==> src/rtl/myadd4.sv <==
// myadd4 - registered ripple-carry adder with carry-in, carry-out and
// two's-complement overflow flag.
//
// Ports
//   clk        rising-edge clock
//   rst_n      synchronous reset, active-low
//   x, y       unsigned operands, WIDTH bits
//   cin        carry into bit 0
//   in_valid   qualifies x, y and cin this cycle
//   s          registered sum, (x + y + cin) mod 2^WIDTH
//   cout       registered carry out of the MSB
//   ovf        registered signed overflow (carry into MSB ^ carry out of MSB)
//   out_valid  one-cycle strobe per accepted operand set
//
// Result is visible one cycle after the accept. Idle cycles hold the last
// result and drop out_valid.

module myadd4_fa (
  input  logic a,
  input  logic b,
  input  logic ci,
  output logic sum,
  output logic co
);

  assign sum = a ^ b ^ ci;
  assign co  = (a & b) | (a & ci) | (b & ci);

endmodule

module myadd4 #(
  parameter int WIDTH = 4
) (
  input  logic             clk,
  input  logic             rst_n,
  input  logic [WIDTH-1:0] x,
  input  logic [WIDTH-1:0] y,
  input  logic             cin,
  input  logic             in_valid,
  output logic [WIDTH-1:0] s,
  output logic             cout,
  output logic             ovf,
  output logic             out_valid
);

  // c[i] is the carry into bit i; c[WIDTH] is the carry out of the MSB.
  logic [WIDTH:0]   c;
  logic [WIDTH-1:0] sum_comb;

  assign c[0] = cin;

  for (genvar i = 0; i < WIDTH; i++) begin : g_fa
    myadd4_fa u_fa (
      .a   (x[i]),
      .b   (y[i]),
      .ci  (c[i]),
      .sum (sum_comb[i]),
      .co  (c[i+1])
    );
  end

  always_ff @(posedge clk) begin
    if (!rst_n) begin
      s         <= '0;
      cout      <= 1'b0;
      ovf       <= 1'b0;
      out_valid <= 1'b0;
    end else begin
      out_valid <= in_valid;
      if (in_valid) begin
        s    <= sum_comb;
        cout <= c[WIDTH];
        // Signed overflow happens exactly when the carry into and out of
        // the sign bit disagree.
        ovf  <= c[WIDTH] ^ c[WIDTH-1];
      end
    end
  end

endmodule

==> config.mk <==
export PLATFORM = asap7
export DESIGN_NAME = myadd4
export DESIGN_NICKNAME = d
export VERILOG_FILES = /design/src/rtl/myadd4.sv
export SDC_FILE = /design/constraint.sdc
export NUM_CORES = 1
export LEC_CHECK = 0
export BUFFER_PORTS_ARGS = -buffer_cell BUFx4_ASAP7_75t_R
export CORE_AREA = 1.2 1.2 5.3 5.5
export CORNER = BC
export CTS_CLUSTER_DIAMETER = 5
export DETAILED_ROUTE_END_ITERATION = 8
export DIE_AREA = 0 0 6.5 6.7
export PLACE_DENSITY = 0.58
export REMOVE_ABC_BUFFERS = 1
export SYNTH_ARGS = -nofsm -noshare
export SYNTH_HDL_FRONTEND = slang
export SYNTH_HIERARCHICAL = 1
export SYNTH_MINIMUM_KEEP_SIZE = 0
export SYNTH_SLANG_ARGS = --single-unit
==> constraint.sdc <==
# times in ps, capacitances in fF
create_clock -name clk -period 380 [get_ports clk]
set_input_delay 38 -clock clk [delete_from_list [all_inputs] [get_ports clk]]
set_output_delay 38 -clock clk [all_outputs]
set_load 5 [all_outputs]
=== Yosys cells after proc, flatten, opt, wreduce, memory -nomap -nowiden ===
Cells that the tools add are included.

* Bitwise gates (word level): 29

{| class="wikitable"
|+ Operators by type and width
! operator !! number
|-
| AND 1 bit || 12
|-
| bitwise XOR 1 bit || 9
|-
| bitwise OR 1 bit || 8
|}

* Input port bits: 12
* Output and inout bits: 7
* Register bits after elaboration: 7
* Logic and storage cells: 33

=== Depth between registers and ports, before layout ===
Gate-level depths: netlist (run 1).

* Word-level depth: 13
* Gate-level depth with buffers: 11
* Depth with buffers taken out: 11

=== Modules after synthesis ===
The synthesis (run 1) kept the hierarchy.

{| class="wikitable"
|+ By module, submodules not included
! module !! instances !! cells each !! sequential area each (µm²) !! area each (µm²)
|-
| myadd4 || 1 || 34 || 2.041 || 4.184
|-
| myadd4_fa || 4 || 3 || 0.000 || 0.350
|}

=== Worst setup path after synthesis (run 1) ===
No wires, ideal clock.

* Path type: in2reg
* Start point: in y[0]
* End point: reg s[3]
* Slack: 155.4 ps
* Stages: 11
* Library setup time: 15.2 ps
* Data arrival time: 209.3 ps
* Data required time: 364.8 ps
* Path buffers: 0
* Cell sequence: FAx1 -> INVx3 -> FAx1 -> INVx3 -> FAx1 -> INVx3 -> FAx1 -> INVx3 -> INVx1 -> NAND2x1 -> OA211x2

* Word-level cells in the longest chain between the ends: 10
* Elaborated cells on any way between the ends: 13
* Those cells by class: bitwise: 13

{| class="wikitable"
|+ Ends and longest elaborated chain
! element !! line !! source
|-
| from (decl) || 37 || <nowiki>input logic [WIDTH-1:0] y,</nowiki>
|-
| AND 1 bit || 27 || <nowiki>assign co = (a & b) | (a & ci) | (b & ci);</nowiki>
|-
| bitwise OR 1 bit || 27 ||
|-
| bitwise OR 1 bit * || 27 ||
|-
| named net c[1] || 47 || <nowiki>logic [WIDTH:0] c;</nowiki>
|-
| AND 1 bit || 27 ||
|-
| bitwise OR 1 bit || 27 ||
|-
| bitwise OR 1 bit * || 27 ||
|-
| named net c[2] || 47 ||
|-
| AND 1 bit || 27 ||
|-
| bitwise OR 1 bit || 27 ||
|-
| bitwise OR 1 bit * || 27 ||
|-
| named net c[3] || 47 ||
|-
| bitwise XOR 1 bit * || 26 || <nowiki>assign sum = a ^ b ^ ci;</nowiki>
|-
| named net sum_comb[3] || 48 || <nowiki>logic [WIDTH-1:0] sum_comb;</nowiki>
|-
| to (signal assigned) || 71 || <nowiki>s <= sum_comb;</nowiki>
|-
| to (decl) || 40 || <nowiki>output logic [WIDTH-1:0] s,</nowiki>
|}

Mark *: on every way through the listed nets, which the timed path passes. The rest lies on a longest branch.
A chain may end at the register's enable or synchronous reset.

=== Final worst setup path (run 1) ===
Ends and elaborated chain as after synthesis.

==> impl_metrics.json, run 1 <==
{
  "slew_headroom": 0.855,
  "die_w_um": 6.50,
  "final.min_clock_period_ps": 215,
  "areaGrowthSynthToFinish_pct": 51.2,
  "wl_um": 84,
  "wire_per_inst_um": 0.866,
  "place_area_um2": 8.15,
  "drc_errors": 0,
  "cts_htree_levels": 1,
  "num_antenna_cells": 0,
  "reg2reg_slack_ps": 310,
  "synth-compound-area-share": 0.125,
  "pwr-share-comb": 0.371,
  "cap_violations": 0,
  "p_sw_uw": 27.2,
  "synth_fa_ha_area_frac": 0.146,
  "final_cell_mix": "BUFx4, INVx1, INVx3, DFFHQNx1",
  "grt_overflow_total": 0,
  "end_kind": "register",
  "setup_viol": 0,
  "coreArea_um2": 16.4,
  "cts.clk_slew.worst_paths_ps": 10,
  "critPathKind": "in -> reg",
  "dr.pass1.iters": 2,
  "power_frac_seq": 0.359,
  "cts_tree": "done",
  "start_kind": "input pin",
  "hp-class": "in -> reg",
  "drtIter0Drc": 5,
  "powerDensity_nw_per_um2": 10400,
  "internal_power_uw": 60.7,
  "final_common_cell": "BUFx4",
  "grt_pass1_wl_um": 153,
  "yosys-top-cells-area": "DFFHQNx1, FAx1, OA211x2",
  "swShare": 0.309,
  "skew_ps": 0,
  "place_congestion": 0.480,
  "yosysTopAreaCell": "DFFHQNx1",
  "vias": 374,
  "pwr-share-clk": 0.270,
  "ys_ff_latch": 7,
  "grt_max_degree": 14,
  "ant_nets": 0,
  "routed_via_density": 3.86,
  "fill_cells": 94,
  "grt_pass1_vias": 414,
  "start_util": 0.340,
  "io_pins": 19,
  "final_cell_area_um2": 8.44,
  "cp.arrival_ps": 234,
  "vdd_drop_max_mv": 2.31,
  "cts_resized": 0,
  "syn_area_um2": 5.58,
  "cts_buffers": 3,
  "finalPower_uw": 87.8,
  "status": "finished clean",
  "cts_setup_buffers": 0,
  "max_freq_mhz": 4650,
  "synth_xor_area_frac": 0.0287,
  "synth-simple-area-share": 0.110,
  "timing.final.crit_share": 0.566,
  "synth_cell_types": 9,
  "synth_seq_area_share": 0.366,
  "avgSynthCellArea_um2": 0.121,
  "rsz0062_at_grt": "no",
  "yosys.area.top_type_share": 0.366,
  "drive_above_1_share": 0.567,
  "maxSlewViolCount": 0,
  "rows": 15,
  "holdBufCountCts": 0,
  "yosys_warnings": 36,
  "critPathRequiredTime_ps": 399,
  "syn-instance-count": 46,
  "die_h_um": 6.70,
  "root_buffer": "BUFx2",
  "cts_num_sinks": 7,
  "grt_use_total": 0.0282,
  "finalSetupTns_ps": 0,
  "critPathMaxFanout": 2,
  "leakagePower_nw": 4.93,
  "num-nets-final": 84,
  "hpwl_um": 73.6,
  "clock_latency_ps": 27,
  "synth_comb_area_leader": "buffers and inverters",
  "hold_viol_final": 0,
  "fp.dieArea_um2": 43.6,
  "worstMarginPinSlew_ps": 46.4,
  "cts_buffer_depth": 2,
  "portBuffers": 18
}
power by group through the flow:
stage	logic [mW]	registers (mW)	clock network, mW
after floorplan	0.0216	0.0321	0
after global placement	0.0329	0.0322	0
after detailed placement	0.0329	0.0322	0
after CTS	0.0329	0.0315	0.0241
after global routing	0.0344	0.0316	0.0254
final	0.0326	0.0315	0.0238
stage by stage:
step	cells	util	worst slack, ps	hold WS, ps
floorplan	45	-	155	40.2
global placement	93	0.497	128	51.2
detailed placement	93	0.497	129	50.7
CTS	97	0.515	164	32.6
global route	97	0.515	157	32.4
finish	97	0.515	165	33.0
critical path, stage by stage:
cell and delay (ps):
BUFx4 17, FAx1 23, INVx3 8, FAx1 22
INVx3 8, FAx1 22, INVx3 10, FAx1 45
INVx3 8, INVx1 7, NAND2x1 7, OA211x2 20
worst paths after layout:
path | cells after the start | startpoint | end
min | 2 | rst_n | out_valid
max | 12 | y[0] | s[3]
min reg2reg | 2 | cout | cout
max reg2reg | 2 | s[2] | s[2]
layer usage:
layer	routed length [µm]	vias up	GRT usage
M1	-	162	-
M2	30	181	0.0524
M3	35	23	0.0473
M4	12	8	0.0184
M5	5	0	0.0237
M6	0	0	0
M7	0	-	0
cell type report:
cell class | count | area, µm² | area share
tap | 30 | 0.875 | 0.104
multi-input combinational | 18 | 2.29 | 0.271
inverter | 20 | 1.11 | 0.131
timing repair buffer | 18 | 1.84 | 0.218
sequential | 7 | 2.04 | 0.242
clock buffer | 4 | 0.292 | 0.0345
cells by family (layout without fill, tap and decap cells):
group,Yosys count,in the layout
buffers and inverters,21,42
and+or+nand+nor,7,7
adders and majority gates,4,4
AOI/OAI and AO/OA,6,6
DFF,7,7
xor gates and xnor gates,1,1
cells in the mapped netlist:
cell	count
DFFHQNx1	7
BUFx6f	1
INVx3	8
NAND2x1	6
OA211x2	6
INVx1	12
FAx1	4
AND2x2	1
XNOR2x2	1
sequential cells by signal, indices dropped and copies added (netlist names):
signal / flops
out_valid: 1
s: 4
ovf: 1
cout: 1
(Power assumes the default switching activity.)
==> run 2: changes to the inputs <==
--- a/config.mk
+++ b/config.mk
@@ -11,7 +11,7 @@
 export CTS_CLUSTER_DIAMETER = 5
 export DETAILED_ROUTE_END_ITERATION = 8
 export DIE_AREA = 0 0 6.5 6.7
-export PLACE_DENSITY = 0.58
+export PLACE_DENSITY = 0.6
 export REMOVE_ABC_BUFFERS = 1
 export SYNTH_ARGS = -nofsm -noshare
 export SYNTH_HDL_FRONTEND = slang
==> constraint.sdc (replaced) <==
# times in ps, capacitances in fF
create_clock -name clk -period 180 [get_ports clk]
set_input_delay 18 -clock clk [delete_from_list [all_inputs] [get_ports clk]]
set_output_delay 18 -clock clk [all_outputs]
set_load 5 [all_outputs]
==> run 2 against run 1 <==
Largest cell class unchanged. Flip-flop and latch count unchanged. Sequential share of layout area down 0.81 points. Clock skew unchanged. Final cell count up 2.1%. Critical path depth unchanged. Routed wire length up 2.4%. The flow now finishes with violations (setup timing). Design area up 3.5%.
==> impl_metrics.json, run 2 (same netlist as run 1, synthesis figures left out) <==
{
  "cts_buffers": 3,
  "place_congestion": 0.455,
  "dp_cells": 94,
  "setup_viol": 1,
  "die_w_um": 6.50,
  "final_common_cell": "BUFx4",
  "portBuffers": 18,
  "hp-start": "rst_n",
  "cts_buffer_depth": 2,
  "wl_um": 86,
  "setup_slack_ps": -5.37,
  "multi_input_area_um2": 2.29,
  "start_kind": "input pin",
  "fp.dieArea_um2": 43.6,
  "finalPower_uw": 191,
  "coreArea_um2": 16.4,
  "rsz0062_at_grt": "yes",
  "num_antenna_cells": 0,
  "leakagePower_nw": 5.20,
  "reg2reg_slack_ps": 111,
  "timing.rr.start": "s[2]",
  "cts.clk_slew.worst_paths_ps": 11,
  "rr_endpoint": "s[2]",
  "drtIter0Drc": 18,
  "fill_cells": 92,
  "num-nets-final": 86,
  "hold-path-endpoint": "out_valid",
  "grt_pass1_vias": 411,
  "place_area_um2": 8.24,
  "cap_violations": 0,
  "critPathRequiredTime_ps": 199,
  "cts_num_sinks": 7,
  "final_cell_area_um2": 8.73,
  "critPathKind": "in -> reg",
  "drc_errors": 0,
  "start_util": 0.340,
  "worstMarginPinSlew_ps": 46.8,
  "worst_path_max_delay_cell": "FAx1",
  "hp-class": "in -> reg",
  "powerDensity_nw_per_um2": 21800,
  "seq_area_um2": 2.04,
  "regMostFlops": "s",
  "grt_use_total": 0.0310,
  "skew_ps": 0,
  "hpwl_um": 75.9,
  "drive_above_1_share": 0.594,
  "cts_htree_levels": 1,
  "final_cell_mix": "BUFx4, INVx1, INVx3, DFFHQNx1",
  "critical_path.max_stage_delay_ps": 44,
  "ant_nets": 0,
  "routed_via_density": 3.89,
  "fin_cells": 99,
  "clock_latency_ps": 27,
  "grt_max_degree": 14,
  "largest_reg_flops": 4,
  "grt_pass1_wl_um": 157,
  "cts_tree": "done",
  "hold_viol_final": 0,
  "status": "complete, but fails checks",
  "cp.arrival_ps": 205,
  "slew_headroom": 0.854,
  "hold_depth": 2,
  "violations": "setup timing",
  "vias": 385,
  "final.min_clock_period_ps": 185,
  "vdd_drop_max_mv": 5.51,
  "io_pins": 19,
  "holdWs_ps": 12.0,
  "grt_overflow_total": 0,
  "timing.final.crit_share": 1.03,
  "critPathMaxFanout": 2,
  "areaGrowthSynthToFinish_pct": 56.4,
  "dr.pass1.iters": 2,
  "max_freq_mhz": 5390,
  "final_util": 0.532,
  "root_buffer": "BUFx2",
  "rows": 15,
  "wire_per_inst_um": 0.869,
  "maxSlewViolCount": 0,
  "die_h_um": 6.70,
  "crit_chain": "BUFx6f -> FAx1 -> INVx3 -> FAx1 -> INVx3 -> FAx1 -> INVx3 -> FAx1 -> INVx3 -> INVx2 -> NAND2x1 -> OA211x2",
  "end_kind": "register",
  "r2r_cells": 2
}
## run 2: changes by cell type in the layout (fill, tap and decap cells not counted)
cell	previous run	this run
INVx1	12	11
INVx2	0	1
BUFx3	0	2
BUFx4f	0	1
BUFx6f	0	2
BUFx4	18	15
## run 2: area by class of cell
class | instances | share of cell area
timing repair buffer | 20 | 0.242
tap | 30 | 0.100
multi-input combinational | 18 | 0.262
inverter | 20 | 0.129
clock buffer | 4 | 0.0334
sequential | 7 | 0.234
## run 2: worst max path at each step
stage | from | to | slack [ps] | cells past startpoint
after global routing | x[0] | s[3] | -13 | 12
after detailed placement | y[0] | s[3] | -50 | 12
after global placement | y[0] | s[3] | -48 | 12
after floorplan | y[0] | s[3] | -25 | 11
final | x[0] | s[3] | -5 | 12
after CTS | x[0] | s[3] | -9 | 12
## run 2: per-stage QoR
step	setup TNS (ps)	setup slack [ps]
2_1_floorplan	-48.7	-24.6
3_3_place_gp	-134	-47.6
3_5_place_dp	-140	-49.8
4_1_cts	-9.18	-8.89
5_1_grt	-17.2	-13.1
6_report	-5.37	-5.37
## run 2: report_power, final
part / leakage [nW] / internal (mW) / total [mW] / switching (mW)
sequential: 1.12 / 0.0650 / 0.0665 / 0.00148
clock: 0.174 / 0.0293 / 0.0517 / 0.0224
combinational: 3.90 / 0.0365 / 0.0725 / 0.0359
## run 2: worst max-delay path, delay by kind of cell
family / cells / cell delay, ps
fa+ha+maj: 4 / 110
compound gates: 1 / 20
buf+inv: 6 / 50
simple gates: 1 / 6
## run 2: what timing repair did
| action | in CTS | in global routing |
|---|---|---|
| resized for setup | 6 | 0 |
| setup buffers | 1 | 0 |
| pin swaps | 7 | 3 |
| gates cloned | 0 | 0 |
| setup endpoints to repair | 2 | 2 |
| hold buffers | 0 | 0 |
## run 2: per-layer routing
layer | vias to the layer above | routed length [µm] | GRT usage
M7 | - | 0 | 0
M6 | 0 | 0 | 0
M5 | 0 | 12 | 0.0370
M4 | 12 | 16 | 0.0262
M3 | 30 | 30 | 0.0442
M2 | 177 | 27 | 0.0515
M1 | 166 | - | -
==> run 3: changes to the inputs <==
==> constraint.sdc (replaced) <==
# times in ps, capacitances in fF
create_clock -name clk -period 180 [get_ports clk]
set_input_delay 54 -clock clk [delete_from_list [all_inputs] [get_ports clk]]
set_output_delay 54 -clock clk [all_outputs]
set_load 5 [all_outputs]
==> run 3 against run 2 <==
The run still ends with setup timing unresolved. Via count rose by 3.9%. Non-clock buffer count rose by 1. Design area is 1.3% higher.
==> impl_metrics.json, run 3 (same netlist as run 1, synthesis figures left out) <==
{
  "max_freq_mhz": 4500,
  "wl_m2_um": 29,
  "hp-class": "in -> reg",
  "routed_via_density": 4.00,
  "cts.clk_slew.worst_paths_ps": 11,
  "cts_buffer_depth": 2,
  "wl_m4_um": 14,
  "power_frac_seq": 0.346,
  "cap_violations": 0,
  "rr_endpoint": "s[1]",
  "portBuffers": 18,
  "wire_per_inst_um": 0.860,
  "final_util": 0.540,
  "cts_buffers": 3,
  "p_sw_uw": 59.9,
  "final.min_clock_period_ps": 222,
  "wl_um": 86,
  "timing.rr.start": "s[1]",
  "end_kind": "register",
  "grt_use_total": 0.0292,
  "setup_slack_ps": -42.0,
  "dr.pass1.iters": 2,
  "maxSlewViolCount": 0,
  "hpwl_um": 77.3,
  "timing.final.crit_share": 1.23,
  "pwr-share-clk": 0.266,
  "rsz0062_at_grt": "yes",
  "setup_viol": 4,
  "regMostFlops": "s",
  "ant_nets": 0,
  "dp_cells": 94,
  "final_common_cell": "BUFx4",
  "critPathMaxFanout": 2,
  "start_util": 0.340,
  "vdd_drop_max_mv": 5.29,
  "critPathRequiredTime_ps": 199,
  "powerDensity_nw_per_um2": 21700,
  "cts_num_sinks": 7,
  "cp.arrival_ps": 241,
  "num-nets-final": 87,
  "status": "complete, but fails checks",
  "root_buffer": "BUFx2",
  "r2r_cells": 2,
  "drive_above_1_share": 0.629,
  "fin_cells": 100,
  "reg2reg_slack_ps": 111,
  "holdBufCountCts": 0,
  "fp.dieArea_um2": 43.6,
  "grt_pass1_wl_um": 156,
  "final_cell_mix": "BUFx4, INVx1, INVx3, DFFHQNx1",
  "skew_ps": 0,
  "crit_start": "x[0]",
  "largest_reg_flops": 4,
  "swShare": 0.312,
  "die_h_um": 6.70,
  "io_pins": 19,
  "m3_wirelength_um": 33,
  "die_w_um": 6.50,
  "start_kind": "input pin",
  "endpoint": "s[3]",
  "drc_errors": 0,
  "cts_tree": "done",
  "grt_max_degree": 14,
  "pwr-share-comb": 0.388,
  "leakagePower_nw": 5.30,
  "rows": 15,
  "areaGrowthSynthToFinish_pct": 58.5,
  "clock_latency_ps": 27,
  "internal_power_uw": 132,
  "grt_pass1_vias": 432,
  "slew_headroom": 0.847,
  "critPathKind": "in -> reg",
  "hold_viol_final": 0,
  "worstMarginPinSlew_ps": 49.0,
  "violations": "setup timing",
  "place_congestion": 0.453,
  "num_antenna_cells": 0,
  "drtIter0Drc": 19,
  "pre_cts_ws_ps": -85.5,
  "cts_htree_levels": 1,
  "grt_overflow_total": 0,
  "vias": 400,
  "coreArea_um2": 16.4
}
## run 3: final cells by class
type,count,area (µm²)
Clock buffer,4,0.292
Fill cell,106,7.55
Inverter,20,1.15
Multi-Input combinational cell,18,2.29
Sequential cell,7,2.04
Tap cell,30,0.875
Timing Repair Buffer,21,2.20
## run 3: timing repair
item	CTS	global route
setup endpoints to repair	4	4
setup buffers	1	1
pin swaps	7	4
gates resized for setup	8	0
## run 3: how the worst min path moves through the flow
stage	endpoint	start	slack (ps)	cells after the start
2_1_floorplan	out_valid	rst_n	56	1
3_3_place_gp	ovf	ovf	51	2
3_5_place_dp	ovf	ovf	51	2
4_1_cts	out_valid	rst_n	48	2
5_1_grt	out_valid	rst_n	48	2
6_report	out_valid	rst_n	48	2
## run 3: per-stage QoR
step	hold WS [ps]	instance area [µm²]	total power, mW	TNS (ps)
after global routing	48.1	8.85	0.199	-141
after CTS	48.1	8.76	0.192	-122
final	48.1	8.85	0.192	-117
after detailed placement	51.2	8.24	0.139	-307
after floorplan	56.2	5.44	0.113	-187
after global placement	51.2	8.24	0.138	-302
## run 3: worst max-delay path, cell delays in order
cell,delay (ps)
BUFx6f,10
FAx1,22
INVx3,8
FAx1,22
INVx3,8
FAx1,22
INVx3,10
FAx1,44
INVx3,10
INVx2,5
NAND2x1,6
OA211x2,20
## run 3: metal layers
metal / vias up / share of wire / GRT usage
M7: - / 0 / 0
M6: 0 / 0 / 0
M5: 0 / 0.093 / 0.0267
M4: 8 / 0.16 / 0.0184
M3: 25 / 0.38 / 0.0488
M2: 199 / 0.34 / 0.0533
M1: 168 / - / -
## run 3: power groups by stage
stage          logic [mW]  registers, mW  clock network [mW]
6_report           0.0744         0.0665              0.0510
4_1_cts            0.0740         0.0665              0.0513
3_3_place_gp       0.0705         0.0680                   0
5_1_grt            0.0782         0.0667              0.0541
3_5_place_dp       0.0707         0.0681                   0
2_1_floorplan      0.0456         0.0678                   0
